<file path="config.mk">
export PLATFORM = ihp-sg13g2
export DESIGN_NAME = mem_stage
export DESIGN_NICKNAME = d
export VERILOG_FILES = /design/src/rtl/pipeline_pkg.sv /design/src/rtl/mem_wait_timer.sv /design/src/rtl/mem_stage.sv
export SDC_FILE = /design/constraint.sdc
export NUM_CORES = 1
export LEC_CHECK = 0
export BUFFER_PORTS_ARGS = -buffer_cell sg13g2_buf_4
export CAP_MARGIN = 20
export CORE_MARGIN = 22
export CORE_UTILIZATION = 40
export DETAILED_ROUTE_END_ITERATION = 10
export PLACE_DENSITY_LB_ADDON = 0.08
export SYNTH_ARGS = -nofsm -noshare
export SYNTH_HDL_FRONTEND = slang
export SYNTH_SLANG_ARGS = --single-unit
</file>
<file path="constraint.sdc">
create_clock -name clk -period 5 [get_ports clk]
set_input_delay 1.5 -clock clk [delete_from_list [all_inputs] [get_ports clk]]
set_output_delay 1.5 -clock clk [all_outputs]
set_load 0.01 [all_outputs]
</file>
<file path="src/rtl/pipeline_pkg.sv">
// Shared types for the MEM stage: pipeline register layouts, access FSM states
// and the zero-register index that is never written.
package pipeline_pkg;

  localparam int XLEN   = 64;
  localparam int RIDX_W = 5;
  localparam logic [RIDX_W-1:0] XZR = 5'd31;

  typedef struct packed {
    logic              valid;
    logic [XLEN-1:0]   result;
    logic [XLEN-1:0]   store_data;
    logic [RIDX_W-1:0] Rd;
    logic              MemToReg;
    logic              RegWrite;
    logic              MemWrite;
  } ex_mem_t;

  typedef struct packed {
    logic              valid;
    logic [RIDX_W-1:0] Rd;
    logic              RegWrite;
    logic [XLEN-1:0]   data;
  } mem_wb_t;

  typedef enum logic [1:0] {IDLE, ACCESS, FAULT} mem_state_t;

  // A store never writes the register file, and neither does any write to XZR.
  function automatic logic writes_reg(input logic reg_write, input logic mem_write,
                                      input logic [RIDX_W-1:0] rd);
    return reg_write & ~mem_write & (rd != XZR);
  endfunction

endpackage

</file>
<file path="src/rtl/mem_wait_timer.sv">
// Counts consecutive memory wait states; terminal fires on the wait cycle that
// would bring the count to MAX_WAIT.
module mem_wait_timer #(
  parameter int MAX_WAIT = 16
) (
  input  logic clk,
  input  logic reset,
  input  logic clear,
  input  logic enable,
  output logic terminal
);

  localparam int CNT_W = $clog2(MAX_WAIT + 1);

  logic [CNT_W-1:0] count;

  always_ff @(posedge clk or posedge reset) begin
    if (reset) begin
      count <= '0;
    end else if (clear) begin
      count <= '0;
    end else if (enable) begin
      count <= count + 1'b1;
    end
  end

  assign terminal = enable & (count == CNT_W'(MAX_WAIT - 1));

endmodule

</file>
<file path="src/rtl/mem_stage.sv">
// MEM pipeline stage: EX/MEM register, data-memory handshake with timeout fault,
// EX bypass of non-load results and the MEM/WB register.
module mem_stage
  import pipeline_pkg::*;
#(
  parameter int DATA_W   = XLEN,   // must match the package struct width
  parameter int REG_W    = RIDX_W,
  parameter int MAX_WAIT = 16
) (
  input  logic              clk,
  input  logic              reset,
  input  logic              ex_valid,
  input  logic [DATA_W-1:0] ex_result,
  input  logic [DATA_W-1:0] ex_store_data,
  input  logic [REG_W-1:0]  ex_Rd,
  input  logic              ex_MemToReg,
  input  logic              ex_RegWrite,
  input  logic              ex_MemWrite,
  output logic              stall_out,
  output logic              mem_req,
  output logic              mem_we,
  output logic [DATA_W-1:0] mem_addr,
  output logic [DATA_W-1:0] mem_wdata,
  input  logic              mem_ready,
  input  logic [DATA_W-1:0] mem_rdata,
  output logic              fwd_valid,
  output logic [REG_W-1:0]  fwd_Rd,
  output logic [DATA_W-1:0] fwd_data,
  output logic              wb_valid,
  output logic [REG_W-1:0]  wb_Rd,
  output logic              wb_RegWrite,
  output logic [DATA_W-1:0] wb_data,
  output logic              mem_fault
);

  ex_mem_t    ex_mem_p0;
  ex_mem_t    ex_in;
  mem_wb_t    mem_wb_p1;
  mem_state_t state;
  logic       is_mem;
  logic       waiting;
  logic       timeout;
  logic       faulted;

  always_comb begin
    ex_in = '0;
    if (ex_valid) begin
      ex_in.valid      = 1'b1;
      ex_in.result     = ex_result;
      ex_in.store_data = ex_store_data;
      ex_in.Rd         = ex_Rd;
      ex_in.MemToReg   = ex_MemToReg;
      ex_in.RegWrite   = ex_RegWrite;
      ex_in.MemWrite   = ex_MemWrite;
    end
  end

  // ---- EX/MEM boundary ----
  always_ff @(posedge clk or posedge reset) begin
    if (reset) begin
      ex_mem_p0 <= '0;
    end else if (!stall_out) begin
      ex_mem_p0 <= ex_in;
    end
  end

  assign is_mem  = ex_mem_p0.valid & (ex_mem_p0.MemToReg | ex_mem_p0.MemWrite);
  assign faulted = (state == FAULT);

  // Requests go out in the same cycle the op lands in EX/MEM; a faulted stage
  // lets memory ops drain without touching memory.
  assign mem_req   = is_mem & ~faulted;
  assign mem_we    = mem_req & ex_mem_p0.MemWrite;
  assign mem_addr  = ex_mem_p0.result;
  assign mem_wdata = ex_mem_p0.store_data;
  assign waiting   = mem_req & ~mem_ready;
  assign stall_out = waiting;

  assign fwd_valid = ex_mem_p0.valid & ex_mem_p0.RegWrite & ~ex_mem_p0.MemToReg &
                     (ex_mem_p0.Rd != XZR);
  assign fwd_Rd    = ex_mem_p0.Rd;
  assign fwd_data  = ex_mem_p0.result;

  mem_wait_timer #(
    .MAX_WAIT(MAX_WAIT)
  ) u_timer (
    .clk     (clk),
    .reset   (reset),
    .clear   (~waiting),
    .enable  (waiting),
    .terminal(timeout)
  );

  always_ff @(posedge clk or posedge reset) begin
    if (reset) begin
      state     <= IDLE;
      mem_fault <= 1'b0;
    end else begin
      case (state)
        IDLE, ACCESS: begin
          if (timeout) begin
            state     <= FAULT;
            mem_fault <= 1'b1;
          end else if (waiting) begin
            state <= ACCESS;
          end else begin
            state <= IDLE;
          end
        end
        FAULT:   state <= FAULT;
        default: state <= IDLE;
      endcase
    end
  end

  // ---- MEM/WB boundary ----
  always_ff @(posedge clk or posedge reset) begin
    if (reset) begin
      mem_wb_p1 <= '0;
    end else if (stall_out) begin
      mem_wb_p1.valid    <= 1'b0;
      mem_wb_p1.RegWrite <= 1'b0;
    end else begin
      mem_wb_p1.valid    <= ex_mem_p0.valid;
      mem_wb_p1.Rd       <= ex_mem_p0.Rd;
      mem_wb_p1.RegWrite <= ex_mem_p0.valid & ~(is_mem & faulted) &
                            writes_reg(ex_mem_p0.RegWrite, ex_mem_p0.MemWrite, ex_mem_p0.Rd);
      mem_wb_p1.data     <= ex_mem_p0.MemToReg ? mem_rdata : ex_mem_p0.result;
    end
  end

  assign wb_valid    = mem_wb_p1.valid;
  assign wb_Rd       = mem_wb_p1.Rd;
  assign wb_RegWrite = mem_wb_p1.RegWrite;
  assign wb_data     = mem_wb_p1.data;

endmodule

</file>
### Word level (Yosys, flattened, before mapping)

Cells that the tools add are included.

* multiplexer cells: 8
* reductions and logical operators: 3
* equal/unequal tests: 4
* bitwise operators: 19
* add/subtract/negate cells: 1

Operators by type and width (number)
* 2-to-1 mux 137 bit: 1
* 2-to-1 mux 64 bit: 1
* AND 1 bit: 13
* adder 5 x 1 -> 5 bit, second input constant: 1
* == test 5 x 4 -> 1 bit, second input constant: 1
* 2-to-1 mux 5 bit: 1
* inequality test 5 bit, second input constant: 1
* inverter 1 bit: 5
* case mux 2 bit (2 select lines): 1
* 2-to-1 mux 1 bit: 3
* == test 2 x 1 -> 1 bit, second input constant: 1
* == test 2 bit, second input constant: 1
* logical NOT 2 bit: 1
* 2-to-1 mux 2 bit: 1
* AND reduction 2 bit: 1
* OR reduction 2 bit: 1
* bitwise OR 1 bit: 1

* logic and storage cells: 49
* input port bits: 204
* register bits after elaboration: 216
* output and inout port bits: 273

### Logic depth before layout (Yosys ltp)

Gate-level depths: netlist of the first run.

* depth in word-level cells: 7
* gate-level depth with buffers: 8
* gate-level depth less buffers: 4

### Cells and area by module

A second synthesis of the first run with hierarchy kept.

* cell total of the unflattened synthesis: 904
* area, all modules: 19617.3 um2

Modules (own cells, without submodules)
* mem_stage: instances 1, area an instance 19210.9 um2, cells an instance 882
* mem_wait_timer: instances 1, area an instance 406.4 um2, cells an instance 22

### Least setup slack after synthesis of the first run

OpenSTA, ideal clock, no wires.

* kind: in2out
* from: in mem_ready
* to: out stall_out
* stages: 4
* buffers on the path: 2
* arrival: 1.895 ns
* path slack: 1.605 ns
* cell sequence: or3_1 > buf_8 > buf_16 > inv_2

* word-level cells in the longest chain between the ends: 2

Ends and longest elaborated chain
* start, declared: line mem_stage.sv:24 `input logic mem_ready,`
* inverter 1 bit: line mem_stage.sv:76 `assign waiting = mem_req & ~mem_ready;`
* AND 1 bit: line mem_stage.sv:76
* end, declared: line mem_stage.sv:19 `output logic stall_out,`

No other way between the ends.

### Final worst setup path of the first run

Same ends and word-level chain as after synthesis.

==> impl_metrics.py, run 1 <==
metrics = {
    "global_routing": {
        "grt_start_max_net_pins": 9,
        "vias_in_the_first_global_route": 7855,
        "globalRouteOverflowTotal": 0,
        "wire_length_of_the_first_global_routing_pass_um": 66100,
        "globalRouteTotalUtil_pct": 8.69,
        "antenna_found_initial": 0,
    },
    "die": {
        "die-height_um": 264,
        "design.portCount": 477,
        "dieWidth_um": 264,
        "floorplan.core_area_um2": 47300,
        "tapCellCount": 0,
        "initial_core_utilization_pct": 40.8,
        "fp.dieArea_um2": 69500,
        "placementRows": 57,
    },
    "finish": {
        "layout.cells.most_common_list": "sg13g2_buf_4 (476), sg13g2_mux2_1 (269), sg13g2_dfrbpq_1 (216), sg13g2_and2_1 (138), sg13g2_buf_1 (95)",
        "syn2layout_area_growth_pct": 34.8,
        "multi_input_logic_area_um2": 6420,
        "finish.net_count": 1467,
        "stdcell_area_um2": 26000,
        "fillerInstances": 2450,
        "fraction_of_layout_cells_with_a_size_suffix_above_1_pct": 40.5,
        "area.sequential_um2": 10600,
        "total_inserted_antenna_cells": 0,
        "layout.cells.most_common": "sg13g2_buf_4",
        "post-route-util_pct": 55.1,
    },
    "worst_setup_path": {
        "timing.critical_path.from_type": "primary input",
        "regToRegSetupSlack_ns": 2.83,
        "crit_end": "stall_out",
        "timing.critical_path.arrival_ns": 2.09,
        "crit_path_start": "mem_ready",
        "depth_of_the_most_critical_reg_to_reg_path": 8,
        "worst_r2r_endpoint": "wb_data[38]",
        "critPathMaxFanout": 7,
        "cp-end-kind": "output pin",
        "required_time_of_the_critical_path_ns": 3.50,
        "crit-reg2reg-launch": "ex_mem_p0[2]",
        "criticalPathCategory": "in -> out",
    },
    "clocking": {
        "post-cts-setup-buffer-count": 0,
        "clock-root-buffer": "sg13g2_buf_8",
        "cts_repair_resize_count": 0,
        "clock_tree_from_tritoncts": "done",
        "clk_transition_reported_paths_ns": 0.03,
        "cts.hold.buffers_added": 0,
        "clkLatencyLatePin_ns": 0.30,
        "cts-root-to-sink-buffers": 3,
        "htreeDepth": 2,
        "cts.sinks": 216,
        "clock_buffers_created_by_tritoncts": 32,
    },
    "synth": {
        "synthDistinctLibCells": 23,
        "postSynthRegisterBits": 216,
        "ys.flop_type": "sg13g2_dfrbpq_1",
        "postSynthCellCount": 902,
        "ys_seq_area_share_pct": 54.8,
        "synth.net_count": 1106,
        "avgSynthCellArea_um2": 21.4,
        "post_synth_instance_area_um2": 19300,
        "yosys_warnings": 1,
    },
    "route": {
        "via_per_inst": 5.44,
        "vias": 6868,
        "dr.pass1.iters": 4,
        "remaining_drc_errors": 0,
        "finalWirelength_um": 47100,
        "drt-wirelength-per-cell_um": 37.3,
        "final_antenna_net_count": 0,
        "drt_iter0_markers": 225,
    },
    "timing": {
        "tightestPinTransition_ns": 0.288,
        "fmax_mhz": 278,
        "slew-limit-headroom_pct": 88.5,
        "fanout_violations": 0,
        "hold_worst_slack_ns": 0.286,
        "final_critical_path_setup_slack_ns": 1.41,
        "final.min_clock_period_ns": 3.59,
        "setup_repair_after_global_routing_missed_its_margin": "false",
        "slew_violations": 0,
        "fin_worst_skew_ns": 0.00643,
        "finalHoldViolCount": 0,
        "period_share_pct": 71.9,
        "timing.setup.tns_ns": 0,
        "final-setup-viol-count": 0,
    },
    "power": {
        "pwr_density_cell_nw_per_um2": 180,
        "power_leakage_nw": 1590,
        "irDropWorstVdd_mv": 3.20,
    },
    "hold_path": {
        "hold_path_class": "reg -> reg",
    },
    "placed_design": {
        "gpl.final_weighted_congestion": 0.609,
        "io_buffer_count": 476,
        "dp.final_hpwl_um": 40100,
        "total_placed_instance_area_um2": 24600,
        "place_ws_ns": 1.38,
    },
    "outcome": {
        "run_status": "completed",
    },
    "run": {
        "timing.max_cap.violations": 0,
    },
}
==> metrics by stage <==
stage | power, mW | cells
floorplan | 2.99 | 902
global placement | 3.33 | 1229
detailed placement | 3.33 | 1229
CTS | 4.71 | 1262
global route | 4.81 | 1262
finish | 4.68 | 1262
==> where the power goes <==
group          switching [mW]  internal, mW
clock network           0.488         0.882
logic                   0.244         0.441
registers              0.0832          2.54
==> cells by family after synthesis <==
group / count (synthesis) / share of synthesized area (%)
buf+inv: 249 / 11.9
flops: 216 / 54.8
compound gates: 6 / 0.282
xor+xnor: 3 / 0.226
mux: 269 / 25.3
simple gates: 159 / 7.46
==> critical path, stage by stage <==
cell          delay (ns)
sg13g2_buf_4        0.06
sg13g2_or3_1        0.26
sg13g2_inv_2        0.14
sg13g2_buf_4        0.13
==> layer usage <==
| metal | vias up | share of wire (%) | GRT usage (%) | wire length, um |
|---|---|---|---|---|
| Metal3 | 30 | 48 | 14.9 | 22700 |
| Metal4 | 0 | 0.45 | 0 | 214 |
| Metal2 | 3124 | 51 | 20.3 | 24100 |
| Metal1 | 3714 | - | - | - |
| Metal5 | - | 0 | 0 | 0 |
==> worst min path at each step <==
stage | from | end | slack [ns] | depth (start not counted)
after floorplan | state[1] | state[0] | 0.26 | 1
after global placement | mem_fault | mem_fault | 0.28 | 2
after detailed placement | state[1] | state[0] | 0.28 | 1
after CTS | state[1] | state[0] | 0.28 | 1
after global routing | state[1] | state[0] | 0.30 | 1
final | state[1] | state[0] | 0.29 | 1
==> area by class of cell <==
cell class              count  area share (%)
repair buffers            571            29.2
clock buffers              33            5.33
flip-flops and latches    216            40.7
multi-input cells         437            24.7
inverters                   5           0.119
==> state kept, by name, summed over array words and instances, names as in the netlist <==
register / cells
fwd_data: 64
mem_wdata: 64
wb_data: 64
fwd_Rd: 5
u_timer.count: 5
wb_Rd: 5
ex_mem_p0: 4
state: 2
mem_fault: 1
wb_RegWrite: 1
wb_valid: 1
==> synthesized netlist by cell type (all sizes together), types with 4 or more instances <==
master / instances / share of area (%)
dfrbpq: 216 / 55
inv: 5 / 0.15
and2: 138 / 6.5
mux2: 269 / 25
o21ai: 4 / 0.19
buf: 244 / 12
nor2: 7 / 0.26
(Power assumes the default switching activity.)
==> run 2: changes to the inputs <==
==> constraint.sdc (replaced) <==
create_clock -name clk -period 3.2 [get_ports clk]
set_input_delay 0.96 -clock clk [delete_from_list [all_inputs] [get_ports clk]]
set_output_delay 0.96 -clock clk [all_outputs]
set_load 0.01 [all_outputs]
==> run 2 against run 1 <==
  * Cell area is 0.25% higher
  * Wire length is 0.44% higher
  * Flip-flop and latch count stayed put
  * Non-clock buffer count is 8 higher
  * Register-to-register slack worse by 1.6 ns
  * Sequential share of layout area is 0.10 points lower
  * Core utilization is 0.14 points higher
  * Critical endpoint unchanged
  * Highest routed layer unchanged
==> impl_metrics.py, run 2 (synthesis gave the netlist of run 1 again) <==
metrics = {
    "finish": {
        "layout.cells.most_common_list": "sg13g2_buf_4 (476), sg13g2_mux2_1 (269), sg13g2_dfrbpq_1 (216), sg13g2_and2_1 (138), sg13g2_buf_1 (99)",
        "fraction_of_layout_cells_with_a_size_suffix_above_1_pct": 40.6,
        "post-route-util_pct": 55.2,
        "syn2layout_area_growth_pct": 35.1,
        "fillerInstances": 2471,
        "stdcell_area_um2": 26100,
        "finish.net_count": 1475,
        "total_inserted_antenna_cells": 0,
        "layout.cells.most_common": "sg13g2_buf_4",
    },
    "timing": {
        "period_share_pct": 78.1,
        "tightestPinTransition_ns": 0.247,
        "final-setup-viol-count": 0,
        "fmax_mhz": 400,
        "final.min_clock_period_ns": 2.50,
        "setup_repair_after_global_routing_missed_its_margin": "false",
        "finalHoldViolCount": 0,
        "timing.setup.tns_ns": 0,
        "slew_violations": 0,
        "fanout_violations": 0,
        "fin_worst_skew_ns": 0.00896,
        "slew-limit-headroom_pct": 90.1,
    },
    "placed_design": {
        "gpl.final_weighted_congestion": 0.608,
        "io_buffer_count": 476,
        "total_placed_instance_area_um2": 24700,
        "dp.final_hpwl_um": 40200,
    },
    "clocking": {
        "clock_tree_from_tritoncts": "done",
        "clk_transition_reported_paths_ns": 0.03,
        "post-cts-setup-buffer-count": 0,
        "clkLatencyLatePin_ns": 0.30,
        "htreeDepth": 2,
        "cts-root-to-sink-buffers": 3,
        "clock_buffers_created_by_tritoncts": 32,
        "cts.hold.buffers_added": 0,
        "cts_repair_resize_count": 0,
        "cts.sinks": 216,
        "clock-root-buffer": "sg13g2_buf_8",
    },
    "hold_path": {
        "hold_path_class": "reg -> reg",
    },
    "worst_setup_path": {
        "path_cells": "buf_4 > or3_1 > inv_2 > buf_4",
        "cpMostUsedCell": "sg13g2_buf_4",
        "cp-end-kind": "output pin",
        "worst_path_dominant_cell_family": "buffers and inverters",
        "critPathBufInv": 3,
        "cp_slowest_cell": "sg13g2_or3_1",
        "required_time_of_the_critical_path_ns": 2.24,
        "critPathMaxFanout": 8,
        "timing.critical_path.from_type": "primary input",
        "critical_path.max_stage_delay_ns": 0.25,
        "regToRegSetupSlack_ns": 1.24,
        "timing.critical_path.arrival_ns": 1.54,
        "criticalPathCategory": "in -> out",
    },
    "global_routing": {
        "grt_start_max_net_pins": 9,
        "globalRouteOverflowTotal": 0,
        "vias_in_the_first_global_route": 7942,
        "globalRouteTotalUtil_pct": 8.65,
        "wire_length_of_the_first_global_routing_pass_um": 66300,
        "antenna_found_initial": 0,
    },
    "die": {
        "dieWidth_um": 264,
        "placementRows": 57,
        "die-height_um": 264,
        "floorplan.core_area_um2": 47300,
        "fp.dieArea_um2": 69500,
        "design.portCount": 477,
        "tapCellCount": 0,
        "initial_core_utilization_pct": 40.8,
    },
    "route": {
        "via_per_inst": 5.42,
        "drt_iter0_markers": 218,
        "finalWirelength_um": 47300,
        "dr.pass1.iters": 4,
        "vias": 6880,
        "drt-wirelength-per-cell_um": 37.2,
        "remaining_drc_errors": 0,
        "final_antenna_net_count": 0,
    },
    "run": {
        "timing.max_cap.violations": 0,
    },
    "power": {
        "p_clk_share_pct": 29.3,
        "power_frac_seq_pct": 56.0,
        "comb_pwr_share_pct": 14.7,
        "finalPower_mw": 7.31,
        "pwr_density_cell_nw_per_um2": 280,
        "irDropWorstVdd_mv": 4.81,
        "switching_share_pct": 17.5,
        "p_sw_mw": 1.28,
        "power_leakage_nw": 1570,
        "internal_power_mw": 6.03,
    },
    "outcome": {
        "run_status": "completed",
    },
}
[run 2: layout make-up]
| class | count | area (um2) | share of cell area (%) |
|---|---|---|---|
| clock buffers | 33 | 1390 | 5.32 |
| inverters | 5 | 30.8 | 0.118 |
| flip-flops and latches | 216 | 10600 | 40.6 |
| multi-input cells | 437 | 6420 | 24.6 |
| repair buffers | 579 | 7660 | 29.4 |
[run 2: final timing paths]
path / startpoint / cells past startpoint / end
worst max-delay path: mem_ready / 4 / stall_out
worst min-delay path: state[1] / 1 / state[0]
worst max register to register: ex_mem_p0[2] / 7 / fwd_data[22]
worst min register to register: state[1] / 1 / state[0]
max in group asynchronous: reset / 6 / mem_wdata[26]
min in group asynchronous: reset / 2 / fwd_data[57]
[run 2: power groups by stage]
stage / clock network [mW] / registers, mW / logic (mW)
after floorplan: 0 / 4.10 / 0.570
after global placement: 0 / 4.13 / 1.09
after detailed placement: 0 / 4.12 / 1.09
after CTS: 2.17 / 4.10 / 1.09
after global routing: 2.25 / 4.12 / 1.15
final: 2.14 / 4.10 / 1.08
[run 2: per-stage QoR]
stage / setup WS [ns] / hold WS [ns] / std cells
floorplan: 0.177 / 0.258 / 902
global placement: 0.707 / 0.278 / 1237
detailed placement: 0.648 / 0.280 / 1237
CTS: 0.677 / 0.286 / 1270
global route: 0.630 / 0.302 / 1270
finish: 0.700 / 0.294 / 1270
[run 2: worst reg2reg max path, stage by stage (launching register included)]
cell and delay (ns):
sg13g2_dfrbpq_1 0.26, sg13g2_o21ai_1 0.18, sg13g2_or3_1 0.22, sg13g2_buf_1 0.22, sg13g2_buf_1 0.25, sg13g2_buf_1 0.23, sg13g2_buf_1 0.26, sg13g2_mux2_1 0.22
[run 2: layer usage]
layer   vias up  wire length, um  global-route usage [%]
Metal4        0              266                       0
Metal3       30            23300                    15.2
Metal1     3732                -                       -
Metal2     3118            23700                    19.8
Metal5        -                0                       0
==> run 3: changes to the inputs <==
--- a/config.mk
+++ b/config.mk
@@ -5,6 +5,7 @@
 export SDC_FILE = /design/constraint.sdc
 export NUM_CORES = 1
 export LEC_CHECK = 0
+export ABC_AREA = 1
 export BUFFER_PORTS_ARGS = -buffer_cell sg13g2_buf_4
 export CAP_MARGIN = 20
 export CORE_MARGIN = 22
==> constraint.sdc (replaced) <==
create_clock -name clk -period 2.59 [get_ports clk]
set_input_delay 0.777 -clock clk [delete_from_list [all_inputs] [get_ports clk]]
set_output_delay 0.777 -clock clk [all_outputs]
set_load 0.01 [all_outputs]
==> run 3 against run 2 <==
  * Via count is 27% higher
  * Critical path depth unchanged
  * Power increased by 12%
  * Non-clock buffer count is 55 higher
  * Clock-buffer cell count stayed put
  * Worst hold slack got worse by 0.0049 ns
  * Synthesized cell count is 35% higher
  * Wire length increased by 9.3%
  * Setup slack worse by 0.087 ns
  * Die area up 2.2%
  * Clock power grew 23%
  * Critical endpoint unchanged
==> impl_metrics.py, run 3 <==
metrics = {
    "synth": {
        "avgSynthCellArea_um2": 16.3,
        "post_synth_main_area_contributors": "sg13g2_dfrbpq_1 (53%), sg13g2_buf_1 (8.2%), sg13g2_nand2_1 (6.7%), sg13g2_nand3_1 (6.5%), sg13g2_nand2_2 (5.6%)",
        "most_common_library_cells_after_synthesis": "sg13g2_buf_1 (225), sg13g2_dfrbpq_1 (216), sg13g2_nand2_1 (183), sg13g2_nand3_1 (141), sg13g2_nand2_2 (101)",
        "synth_compound_gate_area_share_pct": 6.18,
        "synthDistinctLibCells": 19,
        "postSynthRegisterBits": 216,
        "post_synth_instance_area_um2": 19800,
        "yosys_warnings": 1,
        "synth_comb_area_leader": "simple AND/OR/NAND/NOR gates",
        "synth_top_area_share_pct": 53.4,
        "synth.net_count": 1420,
        "simple_gate_share_of_the_synthesized_area_pct": 25.1,
        "synth.mux.area_fraction_pct": 0,
        "ys_seq_area_share_pct": 53.4,
        "synth-xor-area-share_pct": 0,
        "post-synth-top-count-cell": "sg13g2_buf_1",
        "ys.flop_type": "sg13g2_dfrbpq_1",
        "postSynthCellCount": 1216,
        "leading_area_contributor_after_synthesis": "sg13g2_dfrbpq_1",
    },
    "finish": {
        "post-route-util_pct": 54.0,
        "fraction_of_layout_cells_with_a_size_suffix_above_1_pct": 38.6,
        "fillerInstances": 2704,
        "total_inserted_antenna_cells": 0,
        "final_cells": 1608,
        "finish.net_count": 1813,
        "stdcell_area_um2": 26300,
        "layout.cells.most_common_list": "sg13g2_buf_4 (476), sg13g2_dfrbpq_1 (216), sg13g2_nand2_1 (183), sg13g2_buf_1 (155), sg13g2_nand3_1 (141)",
        "syn2layout_area_growth_pct": 32.9,
        "layout.cells.most_common": "sg13g2_buf_4",
    },
    "worst_setup_path": {
        "cpMostUsedCell": "sg13g2_buf_4",
        "path_cells": "buf_4 > inv_1 > nor2b_2 > buf_4",
        "timing.critical_path.arrival_ns": 1.20,
        "regToRegSetupSlack_ns": 0.81,
        "critical_path.max_stage_delay_ns": 0.18,
        "cp-end-kind": "output pin",
        "depth_of_the_most_critical_reg_to_reg_path": 9,
        "crit_path_start": "mem_ready",
        "required_time_of_the_critical_path_ns": 1.81,
        "cp_slowest_cell": "sg13g2_nor2b_2",
        "criticalPathCategory": "in -> out",
        "crit-reg2reg-launch": "ex_mem_p0[2]",
        "critPathMaxFanout": 6,
        "timing.critical_path.from_type": "primary input",
        "crit_end": "stall_out",
        "worst_r2r_endpoint": "fwd_data[40]",
    },
    "die": {
        "fp.dieArea_um2": 71000,
        "initial_core_utilization_pct": 40.6,
        "design.portCount": 477,
        "tapCellCount": 0,
        "dieWidth_um": 267,
        "placementRows": 58,
        "die-height_um": 267,
        "floorplan.core_area_um2": 48700,
    },
    "placed_design": {
        "dp.final_hpwl_um": 43600,
        "gpl.final_weighted_congestion": 0.621,
        "io_buffer_count": 476,
        "post_place_cells": 1575,
        "total_placed_instance_area_um2": 24900,
        "place_ws_ns": 0.436,
    },
    "route": {
        "remaining_drc_errors": 0,
        "final_antenna_net_count": 0,
        "via_per_inst": 5.45,
        "finalWirelength_um": 51700,
        "vias": 8757,
        "dr.pass1.iters": 4,
        "drt_iter0_markers": 289,
        "drt-wirelength-per-cell_um": 32.1,
    },
    "timing": {
        "timing.setup.tns_ns": 0,
        "setup_repair_after_global_routing_missed_its_margin": "false",
        "fin_worst_skew_ns": 0.00511,
        "slew-limit-headroom_pct": 87.3,
        "hold_worst_slack_ns": 0.289,
        "fmax_mhz": 506,
        "tightestPinTransition_ns": 0.319,
        "slew_violations": 0,
        "period_share_pct": 76.3,
        "fanout_violations": 0,
        "final-setup-viol-count": 0,
        "final.min_clock_period_ns": 1.98,
        "final_critical_path_setup_slack_ns": 0.614,
        "finalHoldViolCount": 0,
    },
    "global_routing": {
        "wire_length_of_the_first_global_routing_pass_um": 74800,
        "antenna_found_initial": 0,
        "vias_in_the_first_global_route": 9576,
        "globalRouteOverflowTotal": 0,
        "grt_start_max_net_pins": 9,
        "globalRouteTotalUtil_pct": 9.32,
    },
    "clocking": {
        "clock-root-buffer": "sg13g2_buf_8",
        "clkLatencyLatePin_ns": 0.30,
        "cts.sinks": 216,
        "cts.hold.buffers_added": 0,
        "cts-root-to-sink-buffers": 3,
        "clk_transition_reported_paths_ns": 0.03,
        "htreeDepth": 2,
        "clock_tree_from_tritoncts": "done",
        "post-cts-setup-buffer-count": 0,
        "cts_repair_resize_count": 0,
        "clock_buffers_created_by_tritoncts": 32,
    },
    "outcome": {
        "run_status": "completed",
    },
    "hold_path": {
        "hold_path_class": "reg -> reg",
    },
    "power": {
        "irDropWorstVdd_mv": 12.4,
        "power_leakage_nw": 1620,
        "finalPower_mw": 8.21,
        "pwr_density_cell_nw_per_um2": 312,
    },
    "run": {
        "timing.max_cap.violations": 0,
    },
}
-- run 3: area by class of cell --
class                   count  area, um2  share of cell area [%]
inverters                  16       92.5                   0.352
clock buffers              33       1390                    5.27
flip-flops and latches    216      10600                    40.2
multi-input cells         709       6190                    23.5
repair buffers            634       8060                    30.6
-- run 3: critical path: cells and delay by family --
family / cells / cell delay [ns]
buf+inv: 3 / 0.25
simple gates: 1 / 0.18
-- run 3: routing by layer --
layer	vias up	track usage (%)	part of all wire [%]	wire length, um
Metal3	36	16.2	48	24900
Metal4	0	0	0.71	365
Metal5	-	0	0	0
Metal2	4037	21.6	51	26400
Metal1	4684	-	-	-
-- run 3: worst min-delay path by stage --
stage | slack, ns | startpoint | cells past startpoint | endpoint
CTS | 0.29 | state[1] | 1 | state[0]
floorplan | 0.26 | u_timer.count[0] | 1 | u_timer.count[0]
detailed placement | 0.28 | mem_fault | 2 | mem_fault
finish | 0.29 | mem_fault | 2 | mem_fault
global route | 0.30 | mem_wdata[5] | 2 | mem_wdata[5]
global placement | 0.28 | state[1] | 1 | state[0]
-- run 3: cells by family after synthesis --
family	count (synthesis)
compound gates	135
buf+inv	291
flops	216
simple gates	574
-- run 3: report_power, final --
group | switching, mW | internal [mW]
Sequential | 0.108 | 4.69
Clock | 0.937 | 1.70
Combinational | 0.307 | 0.464
